===== config.mk =====
export PLATFORM = ihp-sg13g2
export DESIGN_NAME = mem_arbiter_flat
export DESIGN_NICKNAME = d
export VERILOG_FILES = /design/src/rtl/mem_arbiter_if.sv /design/src/rtl/mem_arbiter.sv /design/src/flat_wrapper.sv
export SDC_FILE = /design/constraint.sdc
export NUM_CORES = 1
export LEC_CHECK = 0
export ABC_CLOCK_PERIOD_IN_PS = 800
export BUFFER_PORTS_ARGS = -buffer_cell sg13g2_buf_4
export CAP_MARGIN = 20
export CORE_ASPECT_RATIO = 0.7
export CORE_MARGIN = 25
export CORE_UTILIZATION = 24
export DETAILED_ROUTE_END_ITERATION = 7
export PLACE_DENSITY = 0.79
export SLEW_MARGIN = 20
export SYNTH_ARGS = -nofsm -noshare
export SYNTH_HDL_FRONTEND = slang
export SYNTH_SLANG_ARGS = --single-unit

===== constraint.sdc =====
create_clock -name CLK -period 0.8 [get_ports CLK]
set_input_delay 0 -clock CLK [delete_from_list [all_inputs] [get_ports CLK]]
set_output_delay 0 -clock CLK [all_outputs]
set_load 0.005 [all_outputs]

===== src/rtl/mem_arbiter_if.sv =====
// mem_arbiter_if: bus bundle between the two cache miss ports, the arbiter and the RAM port.
//
// Signals
//   icache : iREN, iaddr (requests in); iwait, iload (responses out of the arbiter)
//   dcache : dREN, dWEN, daddr, dstore (requests in); dwait, dload (responses out)
//   RAM    : ramREN, ramWEN, ramaddr, ramstore (driven by the arbiter); ramload, ramstate
//            (returned by the RAM). ramstate encoding: 0 FREE, 1 BUSY, 2 ACCESS, 3 ERROR.
//
// Modports
//   slave  : the arbiter's view (serves cache requests, drives the RAM port).
//   master : the surrounding caches/RAM view (issues requests, answers the RAM port).
interface mem_arbiter_if;
  logic        iREN;
  logic [31:0] iaddr;
  logic        iwait;
  logic [31:0] iload;

  logic        dREN;
  logic        dWEN;
  logic [31:0] daddr;
  logic [31:0] dstore;
  logic        dwait;
  logic [31:0] dload;

  logic        ramREN;
  logic        ramWEN;
  logic [31:0] ramaddr;
  logic [31:0] ramstore;
  logic [31:0] ramload;
  logic [1:0]  ramstate;

  modport slave (
    input  iREN, iaddr,
    input  dREN, dWEN, daddr, dstore,
    input  ramload, ramstate,
    output iwait, iload,
    output dwait, dload,
    output ramREN, ramWEN, ramaddr, ramstore
  );

  modport master (
    output iREN, iaddr,
    output dREN, dWEN, daddr, dstore,
    output ramload, ramstate,
    input  iwait, iload,
    input  dwait, dload,
    input  ramREN, ramWEN, ramaddr, ramstore
  );
endinterface


===== src/rtl/mem_arbiter.sv =====
// mem_arbiter: shares the single RAM port between icache fills and dcache fills/writebacks.
//
// The dcache wins ties, but once it has completed DBURST accesses while the icache is waiting
// the grant moves to the icache (and after IBURST icache completions back again), so a
// two-word dcache block moves back-to-back without starving instruction fetch. RAM handshake
// status is turned into per-requester wait signals; all RAM-side outputs are combinational
// from the registered grant state and the live request inputs.
//
// Ports
//   CLK          : clock, rising edge
//   nRST         : asynchronous active-low reset
//   bus          : mem_arbiter_if.slave (icache, dcache and RAM handshakes)
//   istall_count : cycles the icache spent waiting with iREN high (0 unless stats built)
//   dstall_count : cycles the dcache spent waiting with dREN|dWEN high (0 unless stats built)
//
// Parameters
//   DBURST : max consecutive dcache completions while iREN is pending
//   IBURST : max consecutive icache completions while a dcache request is pending
//
// Build option
//   MEM_ARB_STATS_EN : when defined, builds the two 32-bit wrapping stall counters; otherwise
//                      both count outputs are tied to zero and no counter flops exist.
module mem_arbiter #(
  parameter int unsigned DBURST = 2,
  parameter int unsigned IBURST = 1
) (
  input  logic                CLK,
  input  logic                nRST,
  mem_arbiter_if.slave        bus,
  output logic [31:0]         istall_count,
  output logic [31:0]         dstall_count
);

  localparam logic [1:0] RAM_ACCESS = 2'd2;

  typedef enum logic [1:0] {
    IDLE   = 2'd0,
    IGRANT = 2'd1,
    DGRANT = 2'd2
  } state_t;

  state_t     state_q, state_d;
  state_t     arb_pick;
  logic [1:0] burst_q, burst_d;
  logic [2:0] burst_inc;
  logic [1:0] burst_sat;
  logic       dreq;
  logic       d_done;
  logic       i_done;
  logic       d_limit;
  logic       i_limit;

  assign dreq = bus.dREN | bus.dWEN;

  // The burst counter saturates instead of wrapping, so a long run with nobody else waiting
  // never makes the other side wait extra completions once it starts requesting.
  assign burst_inc = {1'b0, burst_q} + 3'd1;
  assign burst_sat = (burst_q == 2'd3) ? 2'd3 : burst_inc[1:0];
  assign d_limit   = 32'(burst_inc) >= DBURST;
  assign i_limit   = 32'(burst_inc) >= IBURST;

  // Fresh arbitration from the current inputs; dcache wins a tie.
  always_comb begin
    if (dreq) begin
      arb_pick = DGRANT;
    end else if (bus.iREN) begin
      arb_pick = IGRANT;
    end else begin
      arb_pick = IDLE;
    end
  end

  // RAM port and wait outputs. Address/data pass straight through from the granted requester
  // so a multi-word block can change address between words without a bubble.
  always_comb begin
    bus.ramREN   = 1'b0;
    bus.ramWEN   = 1'b0;
    bus.ramaddr  = '0;
    bus.ramstore = '0;
    bus.iwait    = 1'b1;
    bus.dwait    = 1'b1;
    d_done       = 1'b0;
    i_done       = 1'b0;
    unique case (state_q)
      DGRANT: begin
        bus.ramaddr  = bus.daddr;
        bus.ramstore = bus.dstore;
        // A simultaneous read and write request is treated as a write.
        bus.ramWEN   = bus.dWEN;
        bus.ramREN   = bus.dREN & ~bus.dWEN;
        d_done       = dreq && (bus.ramstate == RAM_ACCESS);
        bus.dwait    = ~d_done;
      end
      IGRANT: begin
        bus.ramaddr  = bus.iaddr;
        bus.ramREN   = bus.iREN;
        i_done       = bus.iREN && (bus.ramstate == RAM_ACCESS);
        bus.iwait    = ~i_done;
      end
      default: begin
      end
    endcase
  end

  assign bus.iload = bus.ramload;
  assign bus.dload = bus.ramload;

  // Next grant. BUSY/FREE/ERROR simply hold the current grant; ERROR is never retried.
  always_comb begin
    state_d = state_q;
    burst_d = burst_q;
    unique case (state_q)
      IDLE: begin
        state_d = arb_pick;
        burst_d = 2'd0;
      end
      DGRANT: begin
        if (!dreq) begin
          // Granted side went quiet: re-arbitrate now so the other side loses no cycle.
          state_d = arb_pick;
          burst_d = 2'd0;
        end else if (d_done) begin
          if (d_limit && bus.iREN) begin
            state_d = IGRANT;
            burst_d = 2'd0;
          end else begin
            burst_d = burst_sat;
          end
        end
      end
      IGRANT: begin
        if (!bus.iREN) begin
          state_d = arb_pick;
          burst_d = 2'd0;
        end else if (i_done) begin
          if (i_limit && dreq) begin
            state_d = DGRANT;
            burst_d = 2'd0;
          end else begin
            burst_d = burst_sat;
          end
        end
      end
      default: begin
        state_d = IDLE;
        burst_d = 2'd0;
      end
    endcase
  end

  always_ff @(posedge CLK or negedge nRST) begin
    if (!nRST) begin
      state_q <= IDLE;
      burst_q <= 2'd0;
    end else begin
      state_q <= state_d;
      burst_q <= burst_d;
    end
  end

`ifdef MEM_ARB_STATS_EN
  logic [31:0] istall_q;
  logic [31:0] dstall_q;

  // Count every cycle a requester is asking but not completing; wraps at 2^32.
  always_ff @(posedge CLK or negedge nRST) begin
    if (!nRST) begin
      istall_q <= '0;
      dstall_q <= '0;
    end else begin
      if (bus.iREN && bus.iwait) begin
        istall_q <= istall_q + 32'd1;
      end
      if (dreq && bus.dwait) begin
        dstall_q <= dstall_q + 32'd1;
      end
    end
  end

  assign istall_count = istall_q;
  assign dstall_count = dstall_q;
`else
  assign istall_count = '0;
  assign dstall_count = '0;
`endif

endmodule

===== src/flat_wrapper.sv =====
// flat-port wrapper written by rule: the top's interface ports become plain ports
module mem_arbiter_flat 
#(
  parameter int unsigned DBURST = 2,
  parameter int unsigned IBURST = 1
)
  (CLK, nRST, istall_count, dstall_count, bus_iREN, bus_iaddr, bus_dREN, bus_dWEN, bus_daddr, bus_dstore, bus_ramload, bus_ramstate, bus_iwait, bus_iload, bus_dwait, bus_dload, bus_ramREN, bus_ramWEN, bus_ramaddr, bus_ramstore);
  mem_arbiter_if bus_i ();
  input  logic CLK;
  input  logic nRST;
  output logic [31:0] istall_count;
  output logic [31:0] dstall_count;
  input wire logic [$bits(bus_i.iREN)-1:0] bus_iREN;
  input wire logic [$bits(bus_i.iaddr)-1:0] bus_iaddr;
  input wire logic [$bits(bus_i.dREN)-1:0] bus_dREN;
  input wire logic [$bits(bus_i.dWEN)-1:0] bus_dWEN;
  input wire logic [$bits(bus_i.daddr)-1:0] bus_daddr;
  input wire logic [$bits(bus_i.dstore)-1:0] bus_dstore;
  input wire logic [$bits(bus_i.ramload)-1:0] bus_ramload;
  input wire logic [$bits(bus_i.ramstate)-1:0] bus_ramstate;
  output wire logic [$bits(bus_i.iwait)-1:0] bus_iwait;
  output wire logic [$bits(bus_i.iload)-1:0] bus_iload;
  output wire logic [$bits(bus_i.dwait)-1:0] bus_dwait;
  output wire logic [$bits(bus_i.dload)-1:0] bus_dload;
  output wire logic [$bits(bus_i.ramREN)-1:0] bus_ramREN;
  output wire logic [$bits(bus_i.ramWEN)-1:0] bus_ramWEN;
  output wire logic [$bits(bus_i.ramaddr)-1:0] bus_ramaddr;
  output wire logic [$bits(bus_i.ramstore)-1:0] bus_ramstore;
  assign bus_i.iREN = bus_iREN;
  assign bus_i.iaddr = bus_iaddr;
  assign bus_i.dREN = bus_dREN;
  assign bus_i.dWEN = bus_dWEN;
  assign bus_i.daddr = bus_daddr;
  assign bus_i.dstore = bus_dstore;
  assign bus_i.ramload = bus_ramload;
  assign bus_i.ramstate = bus_ramstate;
  assign bus_iwait = bus_i.iwait;
  assign bus_iload = bus_i.iload;
  assign bus_dwait = bus_i.dwait;
  assign bus_dload = bus_i.dload;
  assign bus_ramREN = bus_i.ramREN;
  assign bus_ramWEN = bus_i.ramWEN;
  assign bus_ramaddr = bus_i.ramaddr;
  assign bus_ramstore = bus_i.ramstore;
  mem_arbiter #(.DBURST(DBURST), .IBURST(IBURST)) u_core (.CLK(CLK), .nRST(nRST), .bus(bus_i), .istall_count(istall_count), .dstall_count(dstall_count));
endmodule

===== ihp-sg13g2_excerpts/config.mk =====
# From ihp-sg13g2/config.mk (excerpt)
# The design's config.mk overrides what is set with ?=.
export DONT_USE_CELLS += \
sg13g2_lgcp_1 \
sg13g2_sighold \
sg13g2_slgcp_1 \
sg13g2_dfrbp_2
export IO_PLACER_V ?= Metal2
export IO_PLACER_H ?= Metal3
export CORE_MARGIN ?= 17.5
export PLACE_DENSITY ?= 0.65
export MIN_ROUTING_LAYER    ?= Metal2
export MAX_ROUTING_LAYER    ?= Metal5

===== ihp-sg13g2_excerpts/tech.lef =====
# From ihp-sg13g2/lef/sg13g2_tech.lef (excerpt)
LAYER Metal2
  TYPE ROUTING ;
  DIRECTION VERTICAL ;
  PITCH 0.48 ;
  WIDTH 0.20 ;
END Metal2
LAYER Metal3
  TYPE ROUTING ;
  DIRECTION HORIZONTAL ;
  PITCH 0.42 ;
  WIDTH 0.20 ;
END Metal3
LAYER Metal4
  TYPE ROUTING ;
  DIRECTION VERTICAL ;
  PITCH 0.48 ;
  WIDTH 0.20 ;
END Metal4
LAYER Metal5
  TYPE ROUTING ;
  DIRECTION HORIZONTAL ;
  PITCH 0.42 ;
  WIDTH 0.20 ;
END Metal5
# From ihp-sg13g2/lef/sg13g2_stdcell.lef (excerpt)
SITE CoreSite
  CLASS CORE ;
  SIZE 0.48 BY 3.78 ;
END CoreSite

===== ihp-sg13g2_excerpts/setRC.tcl =====
# From ihp-sg13g2/setRC.tcl (excerpt)
# kohm/um and pF/um, for estimates until the routed wires are extracted.
set_layer_rc -layer Metal2 -resistance 2.53519E-03 -capacitance 1.69121E-04
set_layer_rc -layer Metal3 -resistance 1.54329E-03 -capacitance 1.82832E-04
set_layer_rc -layer Metal4 -resistance 6.31424E-04 -capacitance 1.66454E-04
set_layer_rc -layer Metal5 -resistance 6.84051E-04 -capacitance 8.57431E-05
set_wire_rc -signal -resistance 2.07259E-03 -capacitance 1.73072E-04
set_wire_rc -clock -resistance 2.48603E-03 -capacitance 1.44812E-04

===== ihp-sg13g2_excerpts/cells.lib =====
/* Excerpt of the cell library that the flow read, with its values unchanged. Cells: for some kinds
   of gate, the type with the most total area after synthesis of run 1. It also covers part of the
   worst setup path after synthesis of run 1. Some of that path's arcs have their delay table, with
   only the index points near the path's slews and loads. Where several tables fit an arc's edges,
   the slowest sets its delay; tables that set no delay on this path are left out. Other cells,
   attributes and tables are omitted. */
/* ihp-sg13g2/lib/sg13g2_stdcell_typ_1p20V_25C.lib */
library (sg13g2_stdcell_typ_1p20V_25C) {
  delay_model : table_lookup;
  capacitive_load_unit (1,pf);
  leakage_power_unit : "1pW";
  time_unit : "1ns";
  voltage_unit : "1V";
  nom_temperature : 25;
  nom_voltage : 1.2;
  operating_conditions (sg13g2_stdcell_typ_1p20V_25C) {
    process : 1;
    temperature : 25;
    voltage : 1.2;
  }
  lu_table_template (TIMING_DELAY_7x7ds1) {
    variable_1 : input_net_transition;
    variable_2 : total_output_net_capacitance;
  }
  cell (sg13g2_a21o_1) {
    area : 12.7008;
    pin (X) {
      direction : "output";
      function : "((A1*A2)+B1)";
      timing () {
        related_pin : "B1";
        timing_sense : positive_unate;
        timing_type : combinational;
        when : "(A1 * !A2)";
        cell_fall (TIMING_DELAY_7x7ds1) {
          index_1 ("0.0186, 0.0966, 0.174, 0.3294");
          index_2 ("0.001, 0.0234");
          values ( \
            "0.0901402, 0.154753", \
            "0.12255, 0.187535", \
            "0.146158, 0.212662", \
            "0.180788, 0.24963" \
          );
        }
      }
    }
    pin (A1) {
      direction : "input";
      capacitance : 0.00271758;
      rise_capacitance : 0.00270998;
      fall_capacitance : 0.00272519;
    }
    pin (A2) {
      direction : "input";
      capacitance : 0.00280734;
      rise_capacitance : 0.00285139;
      fall_capacitance : 0.00276328;
    }
    pin (B1) {
      direction : "input";
      capacitance : 0.00263163;
      rise_capacitance : 0.00269596;
      fall_capacitance : 0.00256731;
    }
  }
  cell (sg13g2_a221oi_1) {
    area : 14.5152;
    pin (Y) {
      direction : "output";
      function : "!((A1*A2)+(B1*B2)+C1)";
      timing () {
        related_pin : "B1";
        timing_sense : negative_unate;
        timing_type : combinational;
        when : "(A1 * !A2 * B2 * !C1)";
        cell_rise (TIMING_DELAY_7x7ds1) {
          index_1 ("0.0186, 0.0966");
          index_2 ("0.001, 0.0234, 0.039");
          values ( \
            "0.0954356, 0.296232, 0.433787", \
            "0.122105, 0.32595, 0.464102" \
          );
        }
      }
    }
    pin (A1) {
      direction : "input";
      capacitance : 0.00296655;
      rise_capacitance : 0.00294125;
      fall_capacitance : 0.00299185;
    }
    pin (A2) {
      direction : "input";
      capacitance : 0.00300247;
      rise_capacitance : 0.00305076;
      fall_capacitance : 0.00295419;
    }
    pin (B1) {
      direction : "input";
      capacitance : 0.00292453;
      rise_capacitance : 0.00291621;
      fall_capacitance : 0.00293285;
    }
    pin (B2) {
      direction : "input";
      capacitance : 0.00302059;
      rise_capacitance : 0.00308525;
      fall_capacitance : 0.00295594;
    }
    pin (C1) {
      direction : "input";
      capacitance : 0.0028559;
      rise_capacitance : 0.00293337;
      fall_capacitance : 0.00277843;
    }
  }
  cell (sg13g2_a22oi_1) {
    area : 10.8486;
    cell_leakage_power : 138.865;
    pin (Y) {
      direction : "output";
      function : "!((A1*A2)+(B1*B2))";
    }
    pin (A1) {
      direction : "input";
      capacitance : 0.00310361;
      rise_capacitance : 0.00308057;
      fall_capacitance : 0.00312665;
    }
    pin (A2) {
      direction : "input";
      capacitance : 0.00309569;
      rise_capacitance : 0.00314706;
      fall_capacitance : 0.00304433;
    }
    pin (B1) {
      direction : "input";
      capacitance : 0.00303787;
      rise_capacitance : 0.00317505;
      fall_capacitance : 0.0029007;
    }
    pin (B2) {
      direction : "input";
      capacitance : 0.00301539;
      rise_capacitance : 0.00307879;
      fall_capacitance : 0.002952;
    }
  }
  cell (sg13g2_and2_1) {
    area : 9.072;
    cell_leakage_power : 137.61;
    pin (X) {
      direction : "output";
      function : "(A*B)";
    }
    pin (A) {
      direction : "input";
      capacitance : 0.00254256;
      rise_capacitance : 0.00254437;
      fall_capacitance : 0.00254074;
    }
    pin (B) {
      direction : "input";
      capacitance : 0.00253612;
      rise_capacitance : 0.0025895;
      fall_capacitance : 0.00248274;
    }
  }
  cell (sg13g2_buf_1) {
    area : 7.2576;
    cell_leakage_power : 110.317;
    pin (X) {
      direction : "output";
      function : "A";
    }
    pin (A) {
      direction : "input";
      capacitance : 0.00226339;
      rise_capacitance : 0.00229273;
      fall_capacitance : 0.00223405;
    }
  }
  cell (sg13g2_dfrbpq_1) {
    area : 48.9888;
    cell_leakage_power : 510.516;
    pin (Q) {
      direction : "output";
      function : "IQ";
      timing () {
        related_pin : "CLK";
        timing_sense : non_unate;
        timing_type : rising_edge;
        cell_fall (TIMING_DELAY_7x7ds1) {
          index_1 ("0.0186, 0.0966");
          index_2 ("0.001, 0.0234");
          values ( \
            "0.154285, 0.209118", \
            "0.191894, 0.246853" \
          );
        }
      }
    }
    pin (CLK) {
      direction : "input";
      capacitance : 0.00276968;
      rise_capacitance : 0.00296935;
      fall_capacitance : 0.00253673;
    }
    pin (D) {
      direction : "input";
      capacitance : 0.00141962;
      rise_capacitance : 0.00140953;
      fall_capacitance : 0.00142972;
    }
    pin (RESET_B) {
      direction : "input";
      capacitance : 0.00508666;
      rise_capacitance : 0.00509659;
      fall_capacitance : 0.00507838;
    }
    ff (IQ,IQN) {
      clear : "RESET_B'";
      clocked_on : "CLK";
      next_state : "D";
    }
  }
  cell (sg13g2_inv_1) {
    area : 5.4432;
    cell_leakage_power : 63.0032;
    pin (Y) {
      direction : "output";
      function : "!(A)";
    }
    pin (A) {
      direction : "input";
      capacitance : 0.00286745;
      rise_capacitance : 0.0029192;
      fall_capacitance : 0.00281571;
    }
  }
  cell (sg13g2_nand3b_1) {
    area : 12.7008;
    pin (Y) {
      direction : "output";
      function : "!(!A_N*B*C)";
      timing () {
        related_pin : "A_N";
        timing_sense : positive_unate;
        timing_type : combinational;
        cell_fall (TIMING_DELAY_7x7ds1) {
          index_1 ("0.0186, 0.0966, 0.174");
          index_2 ("0.001, 0.0234, 0.039");
          values ( \
            "0.0761481, 0.214057, 0.307378", \
            "0.107709, 0.245637, 0.339225", \
            "0.127132, 0.265134, 0.35891" \
          );
        }
      }
    }
    pin (A_N) {
      direction : "input";
      capacitance : 0.00222256;
      rise_capacitance : 0.00225252;
      fall_capacitance : 0.00219259;
    }
    pin (B) {
      direction : "input";
      capacitance : 0.00297309;
      rise_capacitance : 0.00307879;
      fall_capacitance : 0.00286738;
    }
    pin (C) {
      direction : "input";
      capacitance : 0.00298984;
      rise_capacitance : 0.00311115;
      fall_capacitance : 0.00286853;
    }
  }
  cell (sg13g2_nor2b_1) {
    area : 9.072;
    pin (Y) {
      direction : "output";
      function : "!(A+!B_N)";
      timing () {
        related_pin : "B_N";
        timing_sense : positive_unate;
        timing_type : combinational;
        cell_rise (TIMING_DELAY_7x7ds1) {
          index_1 ("0.0966, 0.174");
          index_2 ("0.001, 0.0234");
          values ( \
            "0.105429, 0.236985", \
            "0.126989, 0.258726" \
          );
        }
      }
    }
    pin (A) {
      direction : "input";
      capacitance : 0.00292348;
      rise_capacitance : 0.00299738;
      fall_capacitance : 0.00284958;
    }
    pin (B_N) {
      direction : "input";
      capacitance : 0.00226593;
      rise_capacitance : 0.00229613;
      fall_capacitance : 0.00223574;
    }
  }
}

The excerpt's cells in the synthesized netlist of run 1
- instances and area (cell ; count ; area of all instances (um^2)):
    buf_1 ; 130 ; 943.5
    a22oi_1 ; 33 ; 358.0
    and2_1 ; 35 ; 317.5
    dfrbpq_1 ; 4 ; 196.0
    inv_1 ; 34 ; 185.1
    a221oi_1 ; 2 ; 29.0
    nor2b_1 ; 3 ; 27.2
    a21o_1 ; 1 ; 12.7
    nand3b_1 ; 1 ; 12.7
    other types (10) ; 25 ; 219.5
    all cells ; 268 ; 2301.2

Cell delays on the worst setup path before layout of run 1
OpenSTA, ideal clock, no wires.
- kind: reg2reg
- launch clock arrival: 0.0000 ns
- arcs (cell ; timing arc ; transitions ; input slew (ns) ; load (pF) ; arc delay (ns) ; arrival at the output (ns)):
    dfrbpq_1 ; CLK -> Q ; rise -> fall ; 0.0000 ; 0.0162 ; 0.1826 ; 0.1826
    nand3b_1 ; A_N -> Y ; fall -> fall ; 0.0582 ; 0.0109 ; 0.1531 ; 0.3357
    a21o_1 ; B1 -> X ; fall -> fall ; 0.1188 ; 0.0060 ; 0.1441 ; 0.4798
    a221oi_1 ; B1 -> Y ; fall -> rise ; 0.0379 ; 0.0048 ; 0.1366 ; 0.6164
    nor2b_1 ; B_N -> Y ; rise -> rise ; 0.1311 ; 0.0014 ; 0.1175 ; 0.7338
- data arrival time: 0.7338 ns
- data required time: 0.6788 ns
- path slack: -0.0551 ns

==> results of run 1 <==
-- area by class of cell --
type | instances | share of cell area
tie | 64 | 0.0866
clock buffer | 4 | 0.00947
inverter | 34 | 0.0348
timing repair buffer | 208 | 0.660
sequential | 4 | 0.0372
multi-input combinational | 91 | 0.172
-- state kept, by name, summed over array words and instances (netlist names) --
| name | cells |
|---|---|
| u_core.state_q | 2 |
| u_core.burst_q | 2 |
-- cells in the final DEF, fill, tap and decap left out --
master | Yosys | final
a21o_1 | 1 | 1
a21oi_1 | 2 | 2
a221oi_1 | 2 | 2
a22oi_1 | 33 | 33
and2_1 | 35 | 31
and2_2 | 0 | 4
buf_1 | 130 | 10
buf_16 | 0 | 6
buf_2 | 8 | 5
buf_4 | 0 | 144
buf_8 | 0 | 47
dfrbpq_1 | 4 | 2
dfrbpq_2 | 0 | 2
inv_1 | 34 | 33
inv_2 | 0 | 1
nand2_2 | 0 | 1
nand2b_1 | 3 | 3
nand3_1 | 1 | 1
nand3b_1 | 1 | 1
nor2_1 | 2 | 1
nor2_2 | 0 | 1
nor2b_1 | 3 | 2
nor2b_2 | 0 | 1
nor3_1 | 2 | 1
nor3_2 | 0 | 1
o21ai_1 | 4 | 4
or2_1 | 1 | 1
tielo | 1 | 64
-- synth_stat cells --
| cell | number | area share |
|---|---|---|
| nand2_1 | 1 | 0.0032 |
| a21oi_1 | 2 | 0.0079 |
| a22oi_1 | 33 | 0.16 |
| tielo | 1 | 0.0032 |
| nand3b_1 | 1 | 0.0055 |
| buf_2 | 8 | 0.032 |
| nand2b_1 | 3 | 0.012 |
| dfrbpq_1 | 4 | 0.085 |
| and2_1 | 35 | 0.14 |
| buf_1 | 130 | 0.41 |
| nor2_1 | 2 | 0.0063 |
| o21ai_1 | 4 | 0.016 |
| a221oi_1 | 2 | 0.013 |
| nand3_1 | 1 | 0.0039 |
| nor3_1 | 2 | 0.0079 |
| nor2b_1 | 3 | 0.012 |
| or2_1 | 1 | 0.0039 |
| inv_1 | 34 | 0.080 |
| a21o_1 | 1 | 0.0055 |
-- repair_timing --
action,4_1_cts,5_1_grt
setup buffers,7,3
pin swaps,18,33
cloned,0,0
gates resized for setup,36,47
setup endpoints to repair,68,71
-- worst max-delay path, cell delays in order, from the launching register on --
cell	delay (ns)
dfrbpq_2	0.19
buf_8	0.08
nor2_2	0.10
buf_8	0.12
buf_8	0.08
a22oi_1	0.09
inv_1	0.07
buf_8	0.08
-- path summary, 6_finish.rpt --
check                           cells past startpoint  slack, ns                             to                           from
worst max-delay path                                7      -0.16                 bus_ramaddr[4]  u_core.state_q[1]$_DFFE_PN0P_
worst min register to register                      2       0.31  u_core.burst_q[1]$_DFFE_PN0P_  u_core.burst_q[1]$_DFFE_PN0P_
min in group asynchronous                           1       0.04  u_core.burst_q[1]$_DFFE_PN0P_                           nRST
worst min-delay path                                0   0.000006                   bus_dload[8]                 bus_ramload[8]
worst max register to register                      4      -0.09  u_core.burst_q[1]$_DFFE_PN0P_  u_core.state_q[0]$_DFFE_PN0P_
max in group asynchronous                           1       0.74  u_core.state_q[0]$_DFFE_PN0P_                           nRST
-- kinds of logic after synthesis --
logic type      after synthesis  share of synthesized area
buf+inv                     172                      0.522
simple gates                 49                      0.192
compound gates               42                      0.197
flops                         4                     0.0852
other cells                   1                    0.00315
-- power by group through the flow --
stage	combinational, mW	sequential (mW)	clock, mW
after CTS	1.37	0.302	0.211
after global routing	1.83	0.304	0.235
final	1.72	0.302	0.210
after global placement	1.21	0.299	0
after detailed placement	1.23	0.301	0
after floorplan	0.480	0.302	0
-- routing by layer --
metal	routed length (µm)	share of wire
Metal2	7310	0.52
Metal3	6580	0.47
Metal4	137	0.0098
Metal5	0	0
==> run metrics, run 1 <==
status=complete, but fails checks; failing checks=setup timing; Final nets=541; Int Pwr=between 1.5 and 2 mW; Comb pwr share=0.770; number of remaining DRC errors=0; initial antenna violation count=0; largest net degree at the start of global routing=9; GR Util Metal3=0.138; RSZ-0062 raised after global routing=true; num rows=21; Tap Cells=0; Synth Cell Area=approximately 2300 µm²; Port Buf Inserts=170; total CTS buffers=3; Post-Route WL=14,000 µm; synthesized instance count=approximately 270; Req. time, crit path=0.80 ns; syn avg cell area=8.59 µm²; cell area after layout=5360 µm²; multi-input combinational cell area=924 µm²; CP max FO=8; Rel. slew slack=0.922; Synth cell types=19; Period Utilization, post-route=1.20; Hold Crit Class=in2out; sw frac=0.279; Vias=~1,800; critical path class=reg2out; Sw Pwr=623 µW; setup ws final=-0.161 ns; Metal4 Use GR=0.00325; Worst VDD drop=between 0.007 and 0.008 V; Reg power frac=0.135; Tot Pwr=between 2 and 2.5 mW; clk slew on worst S/H paths=0.03 ns; P_leak=around 320 nW; clock skew=0.00146 ns; via/cell ratio=between 4 and 5; Clock Latency Late Sink=0.16 ns; die width=between 150 and 200 µm; Finished Core Util=0.582; total negative slack=-7.12 ns; Setup Viol. Count Final=between 60 and 70; Warnings, synthesis=1; Max Transition Viols Final=0; FILL cells=488; all-layer global routing usage=0.0777; setup slack at placement=-0.0840 ns; dpl cells=393; clk sink count=4; H-tree depth=1; ANT cells=0; DP HPWL=12,400 µm; sequential fraction of the synthesis area=0.0852; CTS tree=done; Area after DPL=between 4000 and 5000 µm²; first-pass GRT wire length=18,000 µm; drt pass-1 iters=4; Sequential cell area=between 150 and 200 µm²; post-route minimum period=0.961 ns; final hold viol count=0; Max-Cap Viols=0; Peak Freq=1040 MHz; Core Area=9220 µm²; max-fanout violation count=0; routed length per instance=34.6 µm; number of nets with antenna violations after routing=0; cts hold-fix bufs=0; Root Buffer=buf_4; DIE AREA=22,000 µm²; routing usage on Metal2=0.174; GR peak layer=Metal2; GP Congestion=0.613; P&R area growth vs syn=133%; Setup crit end kind=primary output; DR iter-0 viols=88; CTS max path bufs=2; Non-Filler Instances=405; vias in the first global route=1,929; Die Height=132 µm; power per cell area=416 nW/µm²; CP startpoint kind=register; Hold Slack=0.00000559 ns; clock power share=0.094; Critical Path AT=0.96 ns; Top-Level Pins=331; total congestion overflow=0; fraction of final layout cells sized beyond drive strength 1=0.526; Starting Density=0.250; Slew @ Worst Pin=0.196 ns; #FFs+latches synth=4
No activity file was read; power rests on OpenSTA's default activity.
==> inputs of run 2 (changes only) <==
ABC_AREA = 1   (was not set)
CORE_UTILIZATION = 26   (was 24)
==> run metrics, run 2 <==
status=complete, but fails checks; failing checks=setup timing; Largest stage delay, worst path=0.18 ns; Period Utilization, post-route=1.22; first-pass GRT wire length=18,200 µm; syn avg cell area=8.02 µm²; commonest non-fill, non-tap cells in the layout=buf_4, tielo, inv_1; Port Buf Inserts=170; top_reg_cell synth=dfrbpq_1; Core Area=9410 µm²; largest net degree at the start of global routing=9; Synth top cells by count=buf_1, nand2_1, inv_1, o21ai_1, nor2b_1; drt pass-1 iters=4; Die Height=134 µm; Warnings, synthesis=1; Top Registers=u_core.burst_q (2), u_core.state_q (2); num rows=21; clk sink count=4; slowest CP cell=dfrbpq_1; die width=~170 µm; most common cell after layout, fill and taps aside=buf_4; post-route minimum period=just under 1 ns; #FFs+latches synth=4; Setup crit end kind=primary output; Slew @ Worst Pin=0.193 ns; ANT cells=0; Synth cell types=15; Final nets=594; Hold Crit Class=in2out; crit path cell chain=inv_2 -> nand2_2 -> buf_8 -> buf_16 -> o21ai_1 -> buf_4; synthesized instance count=323; FILL cells=494; Setup Viol. Count Final=72; total CTS buffers=3; post-synth top area share=0.381; via/cell ratio=about 4.2; Post-Route WL=~14,000 µm; vias in the first global route=2,084; fraction of final layout cells sized beyond drive strength 1=0.573; largest family of logic cells by synthesized area=buffers and inverters; CP startpoint kind=register; Sequential cell area=198 µm²; cell taking the most area after synthesis=buf_1; DIE AREA=22,600 µm²; RSZ-0062 raised after global routing=true; DR iter-0 viols=98; number of nets with antenna violations after routing=0; Finished Core Util=0.609; Area contributors post-synth=buf_1, nand2_1, o21ai_1; compound-gate portion of the synthesized area=0.116; P&R area growth vs syn=121%; Top-Level Pins=approximately 330; number of remaining DRC errors=0; Req. time, crit path=0.80 ns; GR Util Metal3=0.133; Starting Density=0.275; setup ws final=-0.179 ns; cts hold-fix bufs=0; post-synthesis xor/xnor area fraction=0; CP max FO=8; GR peak layer=Metal2; Worst VDD drop=0.0125 V; total congestion overflow=0; mux contribution to synthesized area=0; P_leak=between 300 and 400 nW; power per cell area=1060 nW/µm²; Synth Cell Area=2590 µm²; Max Transition Viols Final=0; initial antenna violation count=0; clock skew=around 0.0017 ns; multi-input combinational cell area=1360 µm²; GP Congestion=0.622; Metal4 Use GR=0.000803; Crit path max-delay family=buffers and inverters; clk slew on worst S/H paths=0.03 ns; Vias=1,931; Critical Path AT=0.98 ns; most frequent cell after synthesis=buf_1; Clock Latency Late Sink=approximately 0.15 ns; Simple-Gate Fraction of Synth Area=0.333; all-layer global routing usage=0.0762; CTS tree=done; routed length per instance=30.9 µm; sequential fraction of the synthesis area=0.0756; Rel. slew slack=0.923; Tap Cells=0; DP HPWL=approximately 12,000 µm; H-tree depth=1; max-fanout violation count=0; Max-Cap Viols=0; final hold viol count=0; routing usage on Metal2=0.175; Root Buffer=buf_4; setup slack at placement=-0.0582 ns; Peak Freq=1020 MHz; critical path class=reg2out; crit path buf inv count=4; CTS max path bufs=2
==> run 2: path summary, 6_finish.rpt <==
path	startpoint	end	slack, ns	cells past startpoint
max	u_core.state_q[0]$_DFFE_PN0P_	bus_ramaddr[31]	-0.18	6
min reg2reg	u_core.burst_q[1]$_DFFE_PN0P_	u_core.burst_q[1]$_DFFE_PN0P_	0.31	2
min	bus_ramload[24]	bus_iload[24]	0.000005	0
max reg2reg	u_core.state_q[0]$_DFFE_PN0P_	u_core.state_q[1]$_DFFE_PN0P_	-0.12	9
max in group asynchronous	nRST	u_core.burst_q[1]$_DFFE_PN0P_	0.74	1
min in group asynchronous	nRST	u_core.state_q[1]$_DFFE_PN0P_	0.04	1
==> run 2: layout make-up <==
type / count / share of cell area
multi-input cells: 140 / 0.237
flip-flops and latches: 4 / 0.0345
tie cells: 64 / 0.0811
clock buffers: 3 / 0.00760
repair buffers: 206 / 0.601
inverters: 40 / 0.0386
==> run 2: repair_timing <==
item,CTS,global route
pin swaps,5,11
setup buffers,8,10
gates cloned,0,0
resized for setup,83,45
endpoints found under the setup margin,72,72
==> run 2: where the power goes <==
group | internal [mW] | switching, mW
clock | 0.136 | 0.0529
combinational | 3.44 | 2.02
sequential | 0.388 | 0.0458
==> run 2: cell families (layout without fill, tap and decap cells) <==
| kind of cell | count (synthesis) | after routing |
|---|---|---|
| buffers and inverters | 178 | 249 |
| AO/OA/AOI/OAI | 33 | 33 |
| flip-flops | 4 | 4 |
| other | 1 | 64 |
| AND/OR/NAND/NOR | 107 | 107 |
==> run 2: per-layer routing <==
layer   share of wire  routed length, µm  vias to the layer above
Metal5              0                  0                        -
Metal4          0.011                162                        0
Metal3           0.45               6420                       33
Metal2           0.53               7560                      854
Metal1              -                  -                     1044
==> run 2: metrics by stage <==
step	TNS, ns	std cells	hold WS [ns]	power [mW]	area (µm²)
after floorplan	0	386	0.0535	1.69	3050
after global placement	0	443	0.0000273	3.84	4760
after detailed placement	-0.907	443	0.0000273	3.90	4760
after CTS	-4.95	451	0.0000273	5.35	5390
after global routing	-11.43	457	0.0000625	6.46	5730
final	-7.22	457	0.00000539	6.08	5730
==> inputs of run 3 (changes only) <==
CORE_MARGIN = 17   (was 25)
SKIP_LAST_GASP = 1   (was not set)
==> run metrics, run 3 (synthesized netlist as in run 2, its figures left out) <==
slowest CP cell=dfrbpq_2; number of nets with antenna violations after routing=0; GP Congestion=0.672; FILL cells=516; Non-Filler Instances=458; Int Pwr=3.78 mW; Tap Cells=0; Die Height=118 µm; Starting Density=0.275; DP HPWL=10,600 µm; largest net degree at the start of global routing=9; critical path class=reg2out; ANT cells=0; Top Registers=u_core.burst_q (2), u_core.state_q (2); Vias=1,833; Port Buf Inserts=170; initial antenna violation count=0; Metal2 wire length=roughly 6300 µm; first-pass GRT wire length=16,600 µm; power per cell area=between 1000 and 1500 nW/µm²; Reg power frac=0.077; Setup Viol. Count Final=67; Critical Path AT=0.92 ns; dpl cells=~450; failing checks=setup timing; clock skew=0.000919 ns; Root Buffer=buf_4; fraction of final layout cells sized beyond drive strength 1=0.574; Finished Core Util=0.601; reg-to-reg startpoint=u_core.state_q[1]$_DFFE_PN0P_; Rel. slew slack=0.921; Worst VDD drop=0.0185 V; total congestion overflow=0; Reg-to-Reg End=u_core.state_q[1]$_DFFE_PN0P_; Metal4 routed WL=15 µm; DR iter-0 viols=between 50 and 60; Sequential cell area=200 µm²; post-route minimum period=0.919 ns; final hold viol count=0; max-fanout violation count=0; CTS max path bufs=2; drt pass-1 iters=4; Sw Pwr=1.99 mW; DIE AREA=18,000 µm²; sw frac=0.344; Metal3 Wirelength=5550 µm; status=complete, but fails checks; number of remaining DRC errors=0; Crit path max-delay family=buffers and inverters; Peak Freq=1090 MHz; all-layer global routing usage=0.0837; Max Transition Viols Final=0; via/cell ratio=4.00; vias in the first global route=between 2,000 and 2,500; DR top layer=Metal4; CP max FO=7; Hold Crit Depth=0; setup ws final=-0.119 ns; hold path startpoint=bus_ramload[19]; setup slack, reg-to-reg=-0.09 ns; Tot Pwr=roughly 5.8 mW; clk sink count=4; R2R depth=9; Post-Route WL=~12,000 µm; Final nets=595; Setup crit end kind=primary output; multi-input combinational cell area=1380 µm²; Hold Slack=0.00000529 ns; total CTS buffers=3; Req. time, crit path=0.80 ns; Clock Latency Late Sink=0.15 ns; Hold Crit Class=in2out; H-tree depth=1; CTS tree=done; Comb pwr share=0.891; crit path buf inv count=4; Top-Level Pins=roughly 330; Largest stage delay, worst path=roughly 0.20 ns; most common cell after layout, fill and taps aside=buf_4; setup slack at placement=-0.0651 ns; total negative slack=-4.82 ns; P_leak=304 nW; cell area after layout=~5700 µm²; RSZ-0062 raised after global routing=true; Period Utilization, post-route=1.15; Area after DPL=4830 µm²; CP startpoint kind=register; worst setup path start=u_core.state_q[0]$_DFFE_PN0P_; Core Area=9410 µm²; clock power share=0.032; clk slew on worst S/H paths=0.03 ns; Max-Cap Viols=0; num rows=21; P&R area growth vs syn=118%; Slew @ Worst Pin=0.198 ns; die width=153 µm; Worst Hold End=bus_iload[19]; routed length per instance=about 26 µm; commonest non-fill, non-tap cells in the layout=buf_4, tielo, inv_1; crit path cell chain=inv_4 -> nor2_2 -> buf_8 -> buf_2 -> nand2_1 -> o21ai_1 -> buf_4
-- run 3: layout make-up --
type                            instances  share of cell area
Clock buffer                            3             0.00769
Inverter                               40              0.0398
Multi-Input combinational cell        140               0.243
Sequential cell                         4              0.0353
Tie cell                               64              0.0821
Timing Repair Buffer                  207               0.592
-- run 3: worst max-delay path by stage --
stage                                    end  slack [ns]  cells past startpoint
3_3_place_gp                 bus_ramaddr[27]       -0.04                      8
3_5_place_dp                bus_ramstore[25]       -0.07                      6
5_1_grt                      bus_ramaddr[15]       -0.18                      8
6_report                     bus_ramaddr[24]       -0.12                      7
2_1_floorplan  u_core.state_q[1]$_DFFE_PN0P_        0.04                      7
4_1_cts                       bus_ramaddr[4]       -0.15                      8
-- run 3: per-layer routing --
metal,track usage,up-vias
Metal1,-,1047
Metal3,0.148,10
Metal4,0.000767,0
Metal2,0.191,776
Metal5,0,-
-- run 3: repair_timing --
| action | in CTS | in global routing |
|---|---|---|
| hold buffers | 0 | 0 |
| setup endpoints to repair | 72 | 72 |
| gates resized for setup | 77 | 29 |
| setup buffers | 7 | 4 |
| gates cloned | 0 | 0 |
| pin swaps | 3 | 4 |
-- run 3: power groups by stage --
stage	Clock (mW)	Combinational, mW	Sequential (mW)
2_1_floorplan	0	1.27	0.419
5_1_grt	0.203	5.50	0.447
3_3_place_gp	0	3.51	0.420
6_report	0.188	5.14	0.442
3_5_place_dp	0	3.57	0.425
4_1_cts	0.191	4.79	0.433
